==> src/rtl/mux_sel_sequencer.sv <==
// mux_sel_sequencer
// -----------------------------------------------------------------------------
// This block drives and samples a gate-level 2-to-1 mux stage. It sets the mux
// select, waits DWELL cycles, samples the mux output into a result register,
// then toggles the select. It takes 2*NPAIR samples per run, starting with s=0.
//
// Compile-time option: MUX_SEQ_CHECK_EN. When it is defined, every sample is
// compared against (s ? y_obs : x_obs). Any mismatch sets the sticky `error`
// flag. When it is undefined, `error` is tied to 0 and x_obs/y_obs are unused.
//
// Parameters:
//   DWELL  cycles each select value is held before m is sampled (>=1)
//   NPAIR  number of (s=0, s=1) sample pairs per run (>=1)
//
// Ports:
//   clock    in   system clock; all logic is on the rising edge
//   reset    in   synchronous, active-high reset; it aborts a run
//   start    in   run request; it is only sampled in IDLE
//   x_obs    in   copy of mux input x (used by the optional check)
//   y_obs    in   copy of mux input y (used by the optional check)
//   m        in   mux output being sampled
//   s        out  select driven to the mux
//   busy     out  high while the run is sampling
//   done     out  one-cycle pulse at the end of a run
//   samples  out  captured m values; bit 2i is taken with s=0, bit 2i+1 with s=1
//   error    out  sticky mismatch flag
// -----------------------------------------------------------------------------
module mux_sel_sequencer #(
  parameter int DWELL = 2,
  parameter int NPAIR = 4
) (
  input  logic               clock,
  input  logic               reset,
  input  logic               start,
  input  logic               x_obs,
  input  logic               y_obs,
  input  logic               m,
  output logic               s,
  output logic               busy,
  output logic               done,
  output logic [2*NPAIR-1:0] samples,
  output logic               error
);

  localparam int NSAMP = 2 * NPAIR;
  localparam int CNT_W = $clog2(DWELL) + 1;
  localparam int IDX_W = $clog2(NSAMP) + 1;

  typedef enum logic [1:0] {
    IDLE,
    SETTLE,
    DONE
  } state_e;

  state_e             state_q, state_d;
  logic [CNT_W-1:0]   cnt_q, cnt_d;
  logic [IDX_W-1:0]   idx_q, idx_d;
  logic               s_q, s_d;
  logic [NSAMP-1:0]   samples_q, samples_d;

`ifdef MUX_SEQ_CHECK_EN
  logic               error_q, error_d;
`else
  // The observation inputs only feed the optional check.
  logic               unused_obs;
  assign unused_obs = x_obs ^ y_obs;
`endif

  // NOTE: every variable gets its hold value before the case statement.
  // This keeps each path fully assigned, so no latch is inferred.
  always_comb begin
    state_d   = state_q;
    cnt_d     = cnt_q;
    idx_d     = idx_q;
    s_d       = s_q;
    samples_d = samples_q;
`ifdef MUX_SEQ_CHECK_EN
    error_d   = error_q;
`endif

    case (state_q)
      IDLE: begin
        if (start) begin
          samples_d = '0;
          cnt_d     = '0;
          idx_d     = '0;
          s_d       = 1'b0;
`ifdef MUX_SEQ_CHECK_EN
          error_d   = 1'b0;
`endif
          state_d   = SETTLE;
        end
      end

      SETTLE: begin
        cnt_d = cnt_q + CNT_W'(1);
        if (cnt_q == CNT_W'(DWELL - 1)) begin
          // Sample edge: capture m into the slot for the current index.
          for (int i = 0; i < NSAMP; i++) begin
            if (idx_q == IDX_W'(i)) samples_d[i] = m;
          end
`ifdef MUX_SEQ_CHECK_EN
          // Compare against the input that the pre-toggle select routes out.
          if (m != (s_q ? y_obs : x_obs)) error_d = 1'b1;
`endif
          cnt_d = '0;
          s_d   = ~s_q;
          if (idx_q == IDX_W'(NSAMP - 1)) begin
            s_d     = 1'b0;
            state_d = DONE;
          end else begin
            idx_d = idx_q + IDX_W'(1);
          end
        end
      end

      DONE: begin
        state_d = IDLE;
      end

      default: begin
        state_d = IDLE;
      end
    endcase
  end

  // NOTE: sequential state uses non-blocking assignments. All registers then
  // update together from the values they held before the edge.
  always_ff @(posedge clock) begin
    if (reset) begin
      state_q   <= IDLE;
      cnt_q     <= '0;
      idx_q     <= '0;
      s_q       <= 1'b0;
      samples_q <= '0;
`ifdef MUX_SEQ_CHECK_EN
      error_q   <= 1'b0;
`endif
    end else begin
      state_q   <= state_d;
      cnt_q     <= cnt_d;
      idx_q     <= idx_d;
      s_q       <= s_d;
      samples_q <= samples_d;
`ifdef MUX_SEQ_CHECK_EN
      error_q   <= error_d;
`endif
    end
  end

  assign s       = s_q;
  assign busy    = (state_q == SETTLE);
  assign done    = (state_q == DONE);
  assign samples = samples_q;
`ifdef MUX_SEQ_CHECK_EN
  assign error   = error_q;
`else
  assign error   = 1'b0;
`endif

endmodule

==> config.mk <==
export PLATFORM = asap7
export DESIGN_NAME = mux_sel_sequencer
export DESIGN_NICKNAME = d
export VERILOG_FILES = /design/src/rtl/mux_sel_sequencer.sv
export SDC_FILE = /design/constraint.sdc
export NUM_CORES = 1
export LEC_CHECK = 0
export BUFFER_PORTS_ARGS = -buffer_cell BUFx2_ASAP7_75t_R
export CORE_MARGIN = 0.5
export CORE_UTILIZATION = 35
export CORNER = TC
export CTS_CLUSTER_SIZE = 12
export DETAILED_ROUTE_END_ITERATION = 10
export GPL_TIMING_DRIVEN = 0
export SYNTH_ARGS = -nofsm -noshare
export SYNTH_HDL_FRONTEND = slang
export SYNTH_SLANG_ARGS = --single-unit
==> constraint.sdc <==
# times in ps, capacitances in fF
create_clock -name clock -period 250 [get_ports clock]
set_input_delay 25 -clock clock [delete_from_list [all_inputs] [get_ports clock]]
set_output_delay 25 -clock clock [all_outputs]
set_load 0.5 [all_outputs]
==> results of run 1 <==
[power groups by stage]
stage                     sequential (mW)  clock, mW  combinational [mW]
final                              0.0875     0.0425              0.0387
after global routing               0.0877     0.0456              0.0408
after CTS                          0.0875     0.0434              0.0390
after detailed placement           0.0912          0              0.0388
after global placement             0.0911          0              0.0384
after floorplan                    0.0909          0              0.0323
[worst min path at each step]
stage,start,to,slack (ps),cells past startpoint
detailed placement,cnt_q[1]$_SDFFE_PP0P_,cnt_q[1]$_SDFFE_PP0P_,59,1
global route,reset,state_q[1]$_SDFFE_PP0P_,7,3
global placement,cnt_q[1]$_SDFFE_PP0P_,cnt_q[1]$_SDFFE_PP0P_,59,1
CTS,reset,state_q[1]$_SDFFE_PP0P_,7,3
finish,reset,state_q[1]$_SDFFE_PP0P_,8,3
floorplan,start,cnt_q[1]$_SDFFE_PP0P_,47,2
[per-stage QoR]
stage | hold slack [ps] | setup WS (ps)
floorplan | 46.74 | 30.54
global placement | 59.11 | 16.54
detailed placement | 59.39 | 13.12
CTS | 6.696 | 8.076
global route | 7.219 | 0.06187
finish | 7.901 | 8.158
[metal layers]
metal	global-route usage	vias to the layer above
M2	0.1356	550
M3	0.1107	50
M1	-	449
M5	0.02253	0
M7	0	-
M6	0	0
M4	0.01993	12
[kinds of logic after synthesis]
kind of cell    after synthesis  synth area share
compound gates               39            0.3038
flops                        17            0.3421
buf+inv                      27            0.1137
simple gates                 36            0.2374
other cells                   1          0.003018
[cell usage in the layout (no fill, tap or decap)]
cell type,count
NOR2x1,13
BUFx6f,2
DFFHQNx1,17
AND4x2,1
INVx2,1
NAND3x1,1
AND5x1,1
AOI21x1,2
AND4x1,5
AND2x2,2
NAND2x2,1
OA21x2,2
AND3x1,7
AO21x1,12
TIELOx1,1
BUFx3,1
BUFx2,23
OR4x1,2
OR2x2,2
AO221x1,2
NAND2x1,1
AO32x1,1
OA211x2,10
INVx3,1
OAI21x1,7
AOI211x1,3
INVx1,16
[flip-flops by register name, indices dropped and copies added (netlist names)]
name,flops
idx_q,4
samples,8
state_q,2
s,1
cnt_q,2
[worst min-delay path, cell delays in order]
cell and delay, ps:
BUFx2 21, OR4x1 18, INVx1 6
[final cells by class]
| cell class | count | area share |
|---|---|---|
| tie | 1 | 0.002562 |
| multi-input combinational | 75 | 0.4594 |
| timing repair buffer | 13 | 0.05551 |
| inverter | 18 | 0.04868 |
| tap | 46 | 0.07857 |
| clock buffer | 4 | 0.01708 |
| buffer | 9 | 0.04782 |
| sequential | 17 | 0.2903 |
==> flow_summary_export.csv, run 1 <==
group,metric,value,unit
grt,grt_pass1_vias,995,
pwr,switching_share,0.3040,
route,routedWlPerCell,1.355,µm
critical_path,worstSetupEndpointType,"flip-flop",
critical_path,crit_required,285,ps
route,ant_nets,0,
clocking,cts.reportedPaths.clkPinSlew,31,ps
critical_path,arrival,276,ps
synth,synth_largest_area_cell,"DFFHQNx1",
synth,ys_seq_area_frac,0.3421,
synth,ys_types,27,
grt,overflow,0,
route,wl,248,µm
pwr,clkPwrFrac,0.252,
pwr,power_density,9882,nW/µm²
clocking,cts_num_sinks,17,
hold_path,hp-class,"primary input to flip-flop",
pwr,seq_power_share,0.519,
timing,finalHoldViolCount,0,
clocking,postCtsSetupBuffers,0,
grt,grt_pass1_wl,430,µm
critical_path,worst_setup_path_start_kind,"flip-flop",
synth,syn_avg_cell_area,0.1208,µm²
route,wl_m2,109,µm
critical_path,reg2reg_from,"state_q[0]$_SDFFE_PP0P_",
synth,synth_top_cells_by_count,"DFFHQNx1, INVx1, NOR2x1",
floorplanning,start_util,0.3663,
floorplanning,dieArea,55.26,µm²
timing,finalCritPeriodShare,0.9674,
route,dr_wl_m3,112,µm
synth,synth_warnings,1,
timing,worst_pin_slew,69.55,ps
route,vias_per_cell,5.798,
pwr,p_leak,14.90,nW
route,drt_pre_antenna_iters,2,
clocking,cts_buffers,3,
floorplanning,top_level_ports,18,
critical_path,worstPathCellList,"BUFx6f, OR2x2, OAI21x1, BUFx6f, AND3x1, OR2x2",
route,top_layer,"M5",
timing,timing.slew.headroom,0.7827,
clocking,cts_tree,"done",
layout,instances_no_fill,183,
pwr,p_int,117.4,µW
run,drv_cap,0,
floorplanning,die_x,7.434,µm
grt,track_usage,0.05899,
pwr,power,168.7,µW
route,via_count,1061,
timing,rsz0062_at_grt,"no",
clocking,hold_buffers,0,
critical_path,regToRegEndpoint,"samples[6]$_SDFFE_PP0P_",
placed_design,io_buffers,13,
critical_path,critPathTopFamily,"simple AND/OR/NAND/NOR gates",
synth,ys_ff_latch,17,
synth,synthTopCellsByArea,"DFFHQNx1, OA211x2, NOR2x1, AO21x1, OAI21x1",
timing,period_minus_slack,241.8,ps
pwr,p_sw,51.28,µW
synth,synthArstFlopShare,0,
clocking,cts_root_buf,"BUFx2",
synth,yosys_most_used_dff,"DFFHQNx1",
timing,max_freq,4135,MHz
synth,synth_area,14.49,µm²
layout,fin_area,17.07,µm²
critical_path,crit_path_max_fanout,10,
route,dr.first_iter.drc_count,13,
layout,diodes,0,
critical_path,slowest_delay,57,ps
grt,grt_max_degree,11,
critical_path,cp-endpoint,"samples[6]$_SDFFE_PP0P_",
route,wl_m4,16,µm
clocking,insertion_delay,45,ps
critical_path,crit_start,"state_q[0]$_SDFFE_PP0P_",
layout,drive_above_1_share,0.3358,
layout,area.growth.synth_to_final,17.80,%
synth,synth_top_area_frac,0.3421,
layout,seq_area,4.957,µm²
floorplanning,row_count,23,
status,status,"complete, no violations",
synth,synthCells,120,
critical_path,crit_cells,6,
synth,yosysMostFrequentCell,"DFFHQNx1",
clocking,cts.repair.resized,0,
timing,slew_violations,0,
critical_path,cpMaxStageDelayCell,"DFFHQNx1",
placed_design,place_inst,179,
pwr,ir_drop,2.689,mV
timing,clock_skew,3.202,ps
layout,final_core_util,0.4315,
layout,multi_input_area,7.844,µm²
placed_design,placed_area,16.78,µm²
pwr,p_comb_frac,0.229,
placed_design,gp_congestion,0.4743,
placed_design,dp_hpwl,187.3,µm
layout,fillers,221,
layout,nets,144,
critical_path,regToRegSetupSlack,8,ps
timing,setup_viol,0,
clocking,clk_path_buf_depth,2,
floorplanning,fp.dieH,7.434,µm
synth,syn_nets,126,
route,drc,0,
critical_path,crit_type,"flip-flop to flip-flop",
critical_path,cp_num_buf_inv,2,
floorplanning,core-area,39.57,µm²
timing,fin_tns_setup,0,ps
critical_path,ff2ff_path_depth,6,
clocking,htree_levels,1,
Note: power is estimated with default switching activity, not from simulation.
==> run 2, diff against run 1 <==
Settings changed: CELL_PAD_IN_SITES_DETAIL_PLACEMENT set to 1, CELL_PAD_IN_SITES_GLOBAL_PLACEMENT set to 1, PLACE_DENSITY_LB_ADDON set to 0.1, REMOVE_ABC_BUFFERS set to 1.
==> run 2 against run 1 <==
Compared with the run above: critical endpoint is now busy; critical path depth decreased by 2; count of clock-buffer cells in the layout unchanged; via count decreased by 1.4%.
==> flow_summary_export.csv, run 2 (synthesis gave the netlist of run 1 again) <==
group,metric,value,unit
placed_design,place_inst,171,
floorplanning,start_util,0.3663,
floorplanning,die_x,7.434,µm
layout,area.growth.synth_to_final,16.90,%
pwr,p_leak,14.55,nW
timing,worst_pin_slew,87.77,ps
grt,grt_max_degree,16,
timing,max_freq,4224,MHz
timing,clock_skew,3.397,ps
critical_path,slowest_delay,81,ps
clocking,cts_num_sinks,17,
route,wl,258,µm
status,status,"complete, no violations",
hold_path,hp-class,"primary input to flip-flop",
route,routedWlPerCell,1.425,µm
placed_design,dp_hpwl,183.3,µm
floorplanning,top_level_ports,18,
route,ant_nets,0,
floorplanning,fp.dieH,7.434,µm
timing,period_minus_slack,236.7,ps
critical_path,arrival,212,ps
layout,drive_above_1_share,0.3407,
pwr,power_density,10020,nW/µm²
critical_path,cpMaxStageDelayCell,"DFFHQNx2",
grt,grt_pass1_vias,1039,
layout,nets,142,
timing,finalCritPeriodShare,0.9469,
timing,fin_tns_setup,0,ps
layout,instances_no_fill,181,
clocking,cts_tree,"done",
placed_design,io_buffers,14,
timing,setup_viol,0,
route,dr.first_iter.drc_count,29,
critical_path,crit_required,225,ps
clocking,clk_path_buf_depth,2,
layout,final_common_cell,"BUFx2",
layout,largest_reg_flops,8,
route,drc,0,
floorplanning,dieArea,55.26,µm²
critical_path,worstSetupEndpointType,"primary output",
clocking,htree_levels,1,
clocking,cts_buffers,3,
pwr,power,169.8,µW
run,drv_cap,0,
floorplanning,core-area,39.57,µm²
route,drt_pre_antenna_iters,3,
grt,grt_pass1_wl,448,µm
timing,slew_violations,0,
critical_path,worst_setup_path_start_kind,"flip-flop",
clocking,cts.reportedPaths.clkPinSlew,30,ps
route,via_count,1046,
layout,fillers,270,
critical_path,crit_type,"flip-flop to primary output",
clocking,hold_buffers,0,
floorplanning,row_count,23,
critical_path,crit_path_max_fanout,8,
layout,final_core_util,0.4282,
pwr,ir_drop,2.395,mV
placed_design,gp_congestion,0.4728,
route,vias_per_cell,5.779,
layout,diodes,0,
clocking,insertion_delay,45,ps
clocking,cts_root_buf,"BUFx2",
timing,finalHoldViolCount,0,
critical_path,worstPathCellList,"INVx3, NAND2x2, INVx2, BUFx2",
grt,overflow,0,
timing,rsz0062_at_grt,"no",
timing,timing.slew.headroom,0.7257,
layout,layout_common_cells,"BUFx2, INVx1, DFFHQNx1, NOR2x1, AO21x1",
grt,track_usage,0.06250,
[run 2: cell type report]
type | instances | area [µm²] | area share
flip-flops and latches | 17 | 4.986 | 0.2943
inverters | 18 | 0.8311 | 0.04905
repair buffers | 20 | 1.604 | 0.09466
multi-input cells | 75 | 7.844 | 0.4630
well taps | 46 | 1.341 | 0.07917
tie cells | 1 | 0.04374 | 0.002582
clock buffers | 4 | 0.2916 | 0.01721
[run 2: power by group]
group          internal, mW  total (mW)  switching [mW]
Clock                0.0164      0.0422          0.0258
Combinational        0.0174      0.0386          0.0212
Sequential           0.0850      0.0890         0.00396
Total                 0.119       0.170          0.0510
[run 2: worst max-delay path, delay by kind of cell (launching register included)]
kind | cells | cell delay (ps)
buffers and inverters | 3 | 66
DFF | 1 | 81
and+or+nand+nor | 1 | 19
[run 2: path summary, 6_finish.rpt]
kind | from | end | slack, ps | cells past startpoint
worst max-delay path | state_q[0]$_SDFFE_PP0P_ | busy | 13 | 4
worst max register to register | state_q[0]$_SDFFE_PP0P_ | idx_q[1]$_SDFFE_PP0P_ | 16 | 5
worst min register to register | cnt_q[1]$_SDFFE_PP0P_ | cnt_q[1]$_SDFFE_PP0P_ | 57 | 1
worst min-delay path | reset | state_q[0]$_SDFFE_PP0P_ | 14 | 2
[run 2: routing by layer]
layer,vias up,global-route usage,wire [µm]
M6,0,0,0
M4,8,0.02140,14
M5,0,0.01943,6
M2,563,0.1379,109
M7,-,0,0
M3,30,0.1251,128
M1,445,-,-
[run 2: what timing repair did]
item                                    4_1_cts  5_1_grt
setup buffers                                 5        1
gates resized for setup                       1        1
hold endpoints to repair                      0        0
endpoints found under the setup margin       17        1
[run 2: per-stage QoR]
| step | worst slack, ps | instance area (µm²) | hold WS (ps) |
|---|---|---|---|
| 2_1_floorplan | -57.70 | 13.68 | 19.71 |
| 3_3_place_gp | -81.19 | 16.04 | 57.87 |
| 3_5_place_dp | -87.23 | 16.04 | 57.94 |
| 4_1_cts | 6.390 | 16.84 | 13.53 |
| 5_1_grt | 3.001 | 16.94 | 11.70 |
| 6_report | 13.28 | 16.94 | 14.19 |
==> run 3, diff against run 2 <==
Settings changed: PLACE_DENSITY set to 0.7, PLACE_DENSITY_LB_ADDON 0.1 to unset.
==> run 3 against run 2 <==
Compared with the run above: cell area up 0.34%; largest power group unchanged; sequential share of layout area down 0.10 points; non-clock buffer count down 1; largest cell class unchanged; wire length up 3.9%; clock power up 36%; global-route usage about the same; first-iteration DRC count up 10%; critical endpoint is now idx_q[1]$_SDFFE_PP0P_.
==> flow_summary_export.csv, run 3 (synthesis gave the netlist of run 1 again) <==
group,metric,value,unit
timing,slew_violations,0,
layout,diodes,0,
timing,finalCritPeriodShare,0.9645,
route,wl,268,µm
critical_path,slowest_delay,83,ps
layout,multi_input_area,7.844,µm²
pwr,ir_drop,2.985,mV
status,status,"complete, no violations",
clocking,cts_tree,"done",
timing,max_freq,4147,MHz
grt,grt_pass1_vias,1076,
clocking,hold_buffers,0,
floorplanning,start_util,0.3663,
placed_design,pre_cts_slack,-81.49,ps
grt,grt_max_degree,20,
floorplanning,dieArea,55.26,µm²
timing,period_minus_slack,241.1,ps
critical_path,worstPathCellList,"OR2x2, OAI21x1, BUFx6f, AND5x1, AO221x1",
floorplanning,top_level_ports,18,
route,dr.first_iter.drc_count,32,
route,routedWlPerCell,1.489,µm
placed_design,gp_congestion,0.4685,
placed_design,io_buffers,14,
critical_path,worst_setup_path_start_kind,"flip-flop",
pwr,power,184.9,µW
critical_path,worstSetupEndpointType,"flip-flop",
layout,largest_reg_flops,8,
run,drv_cap,0,
critical_path,arrival,275,ps
layout,final_common_cell,"BUFx2",
clocking,cts_root_buf,"BUFx2",
critical_path,crit_type,"flip-flop to flip-flop",
floorplanning,row_count,23,
grt,grt_pass1_wl,456,µm
layout,fillers,281,
clocking,htree_levels,1,
grt,overflow,0,
pwr,switching_share,0.2921,
route,drc,0,
route,vias_per_cell,6.156,
pwr,p_sw,54.00,µW
floorplanning,fp.dieH,7.434,µm
pwr,p_int,130.9,µW
layout,seq_area,4.986,µm²
floorplanning,core-area,39.57,µm²
placed_design,placed_area,16.04,µm²
clocking,insertion_delay,47,ps
layout,area.growth.synth_to_final,17.30,%
timing,rsz0062_at_grt,"no",
pwr,p_leak,14.71,nW
route,ant_nets,0,
pwr,seq_power_share,0.482,
timing,worst_pin_slew,89.87,ps
critical_path,cpMaxStageDelayCell,"DFFHQNx2",
timing,timing.slew.headroom,0.7192,
floorplanning,die_x,7.434,µm
timing,finalHoldViolCount,0,
pwr,p_comb_frac,0.208,
clocking,cts.reportedPaths.clkPinSlew,35,ps
critical_path,crit_path_max_fanout,19,
critical_path,crit_required,284,ps
clocking,cts_num_sinks,17,
layout,layout_common_cells,"BUFx2, INVx1, DFFHQNx1, NOR2x1, AO21x1",
hold_path,hp-class,"primary input to flip-flop",
placed_design,dp_hpwl,183,µm
grt,track_usage,0.06290,
clocking,clk_path_buf_depth,2,
layout,fin_area,17.00,µm²
timing,clock_skew,4.483,ps
pwr,power_density,10870,nW/µm²
route,via_count,1108,
timing,fin_ws,8.873,ps
pwr,clkPwrFrac,0.310,
route,drt_pre_antenna_iters,2,
layout,drive_above_1_share,0.3358,
layout,nets,141,
timing,setup_viol,0,
clocking,cts_buffers,3,
==> run 3: through the flow <==
step	hold WS, ps	TNS, ps	instances	utilization
4_1_cts	11.13	0	180	0.4289
3_5_place_dp	58.95	-927.2	171	0.4053
3_3_place_gp	57.97	-907.8	171	0.4053
5_1_grt	12.51	0	180	0.4296
2_1_floorplan	19.71	-573.7	111	-
6_report	10.41	0	180	0.4296
==> run 3: what timing repair did <==
| item | in CTS | in global routing |
|---|---|---|
| resized for setup | 1 | 2 |
| pin swaps | 1 | 0 |
| setup buffers | 5 | 0 |
| endpoints found under the setup margin | 16 | 2 |
==> run 3: power by group through the flow <==
| stage | Sequential [mW] | Combinational [mW] | Clock [mW] |
|---|---|---|---|
| 5_1_grt | 0.0894 | 0.0406 | 0.0592 |
| 3_3_place_gp | 0.0947 | 0.0312 | 0 |
| 4_1_cts | 0.0890 | 0.0382 | 0.0572 |
| 2_1_floorplan | 0.0940 | 0.0240 | 0 |
| 6_report | 0.0890 | 0.0385 | 0.0573 |
| 3_5_place_dp | 0.0948 | 0.0318 | 0 |
==> run 3: worst max-delay path, delay by kind of cell, from the launching register on <==
kind | cells | cell delay [ps]
and+or+nand+nor | 2 | 78
buffers and inverters | 1 | 26
AOI/OAI and AO/OA | 2 | 36
DFF | 1 | 83
==> run 3: path summary, 6_finish.rpt <==
kind	start	end	slack (ps)	depth (start not counted)
setup reg to reg	state_q[0]$_SDFFE_PP0P_	idx_q[1]$_SDFFE_PP0P_	9	5
hold reg to reg	cnt_q[1]$_SDFFE_PP0P_	cnt_q[1]$_SDFFE_PP0P_	58	1
hold / removal	reset	state_q[0]$_SDFFE_PP0P_	10	2
setup / recovery	state_q[0]$_SDFFE_PP0P_	idx_q[1]$_SDFFE_PP0P_	9	5
==> run 3: final cells by class <==
type | count | share of cell area
inverters | 18 | 0.04974
tie cells | 1 | 0.002573
flip-flops and latches | 17 | 0.2933
clock buffers | 4 | 0.02487
multi-input cells | 75 | 0.4614
repair buffers | 19 | 0.08919
well taps | 46 | 0.07890
==> run 3: per-layer routing <==
metal / vias to the layer above / track usage / wire length (µm)
M7: - / 0 / 0
M6: 0 / 0 / 0
M5: 0 / 0.02720 / 10
M4: 14 / 0.01328 / 15
M3: 48 / 0.1279 / 133
M2: 603 / 0.1373 / 109
M1: 443 / - / -
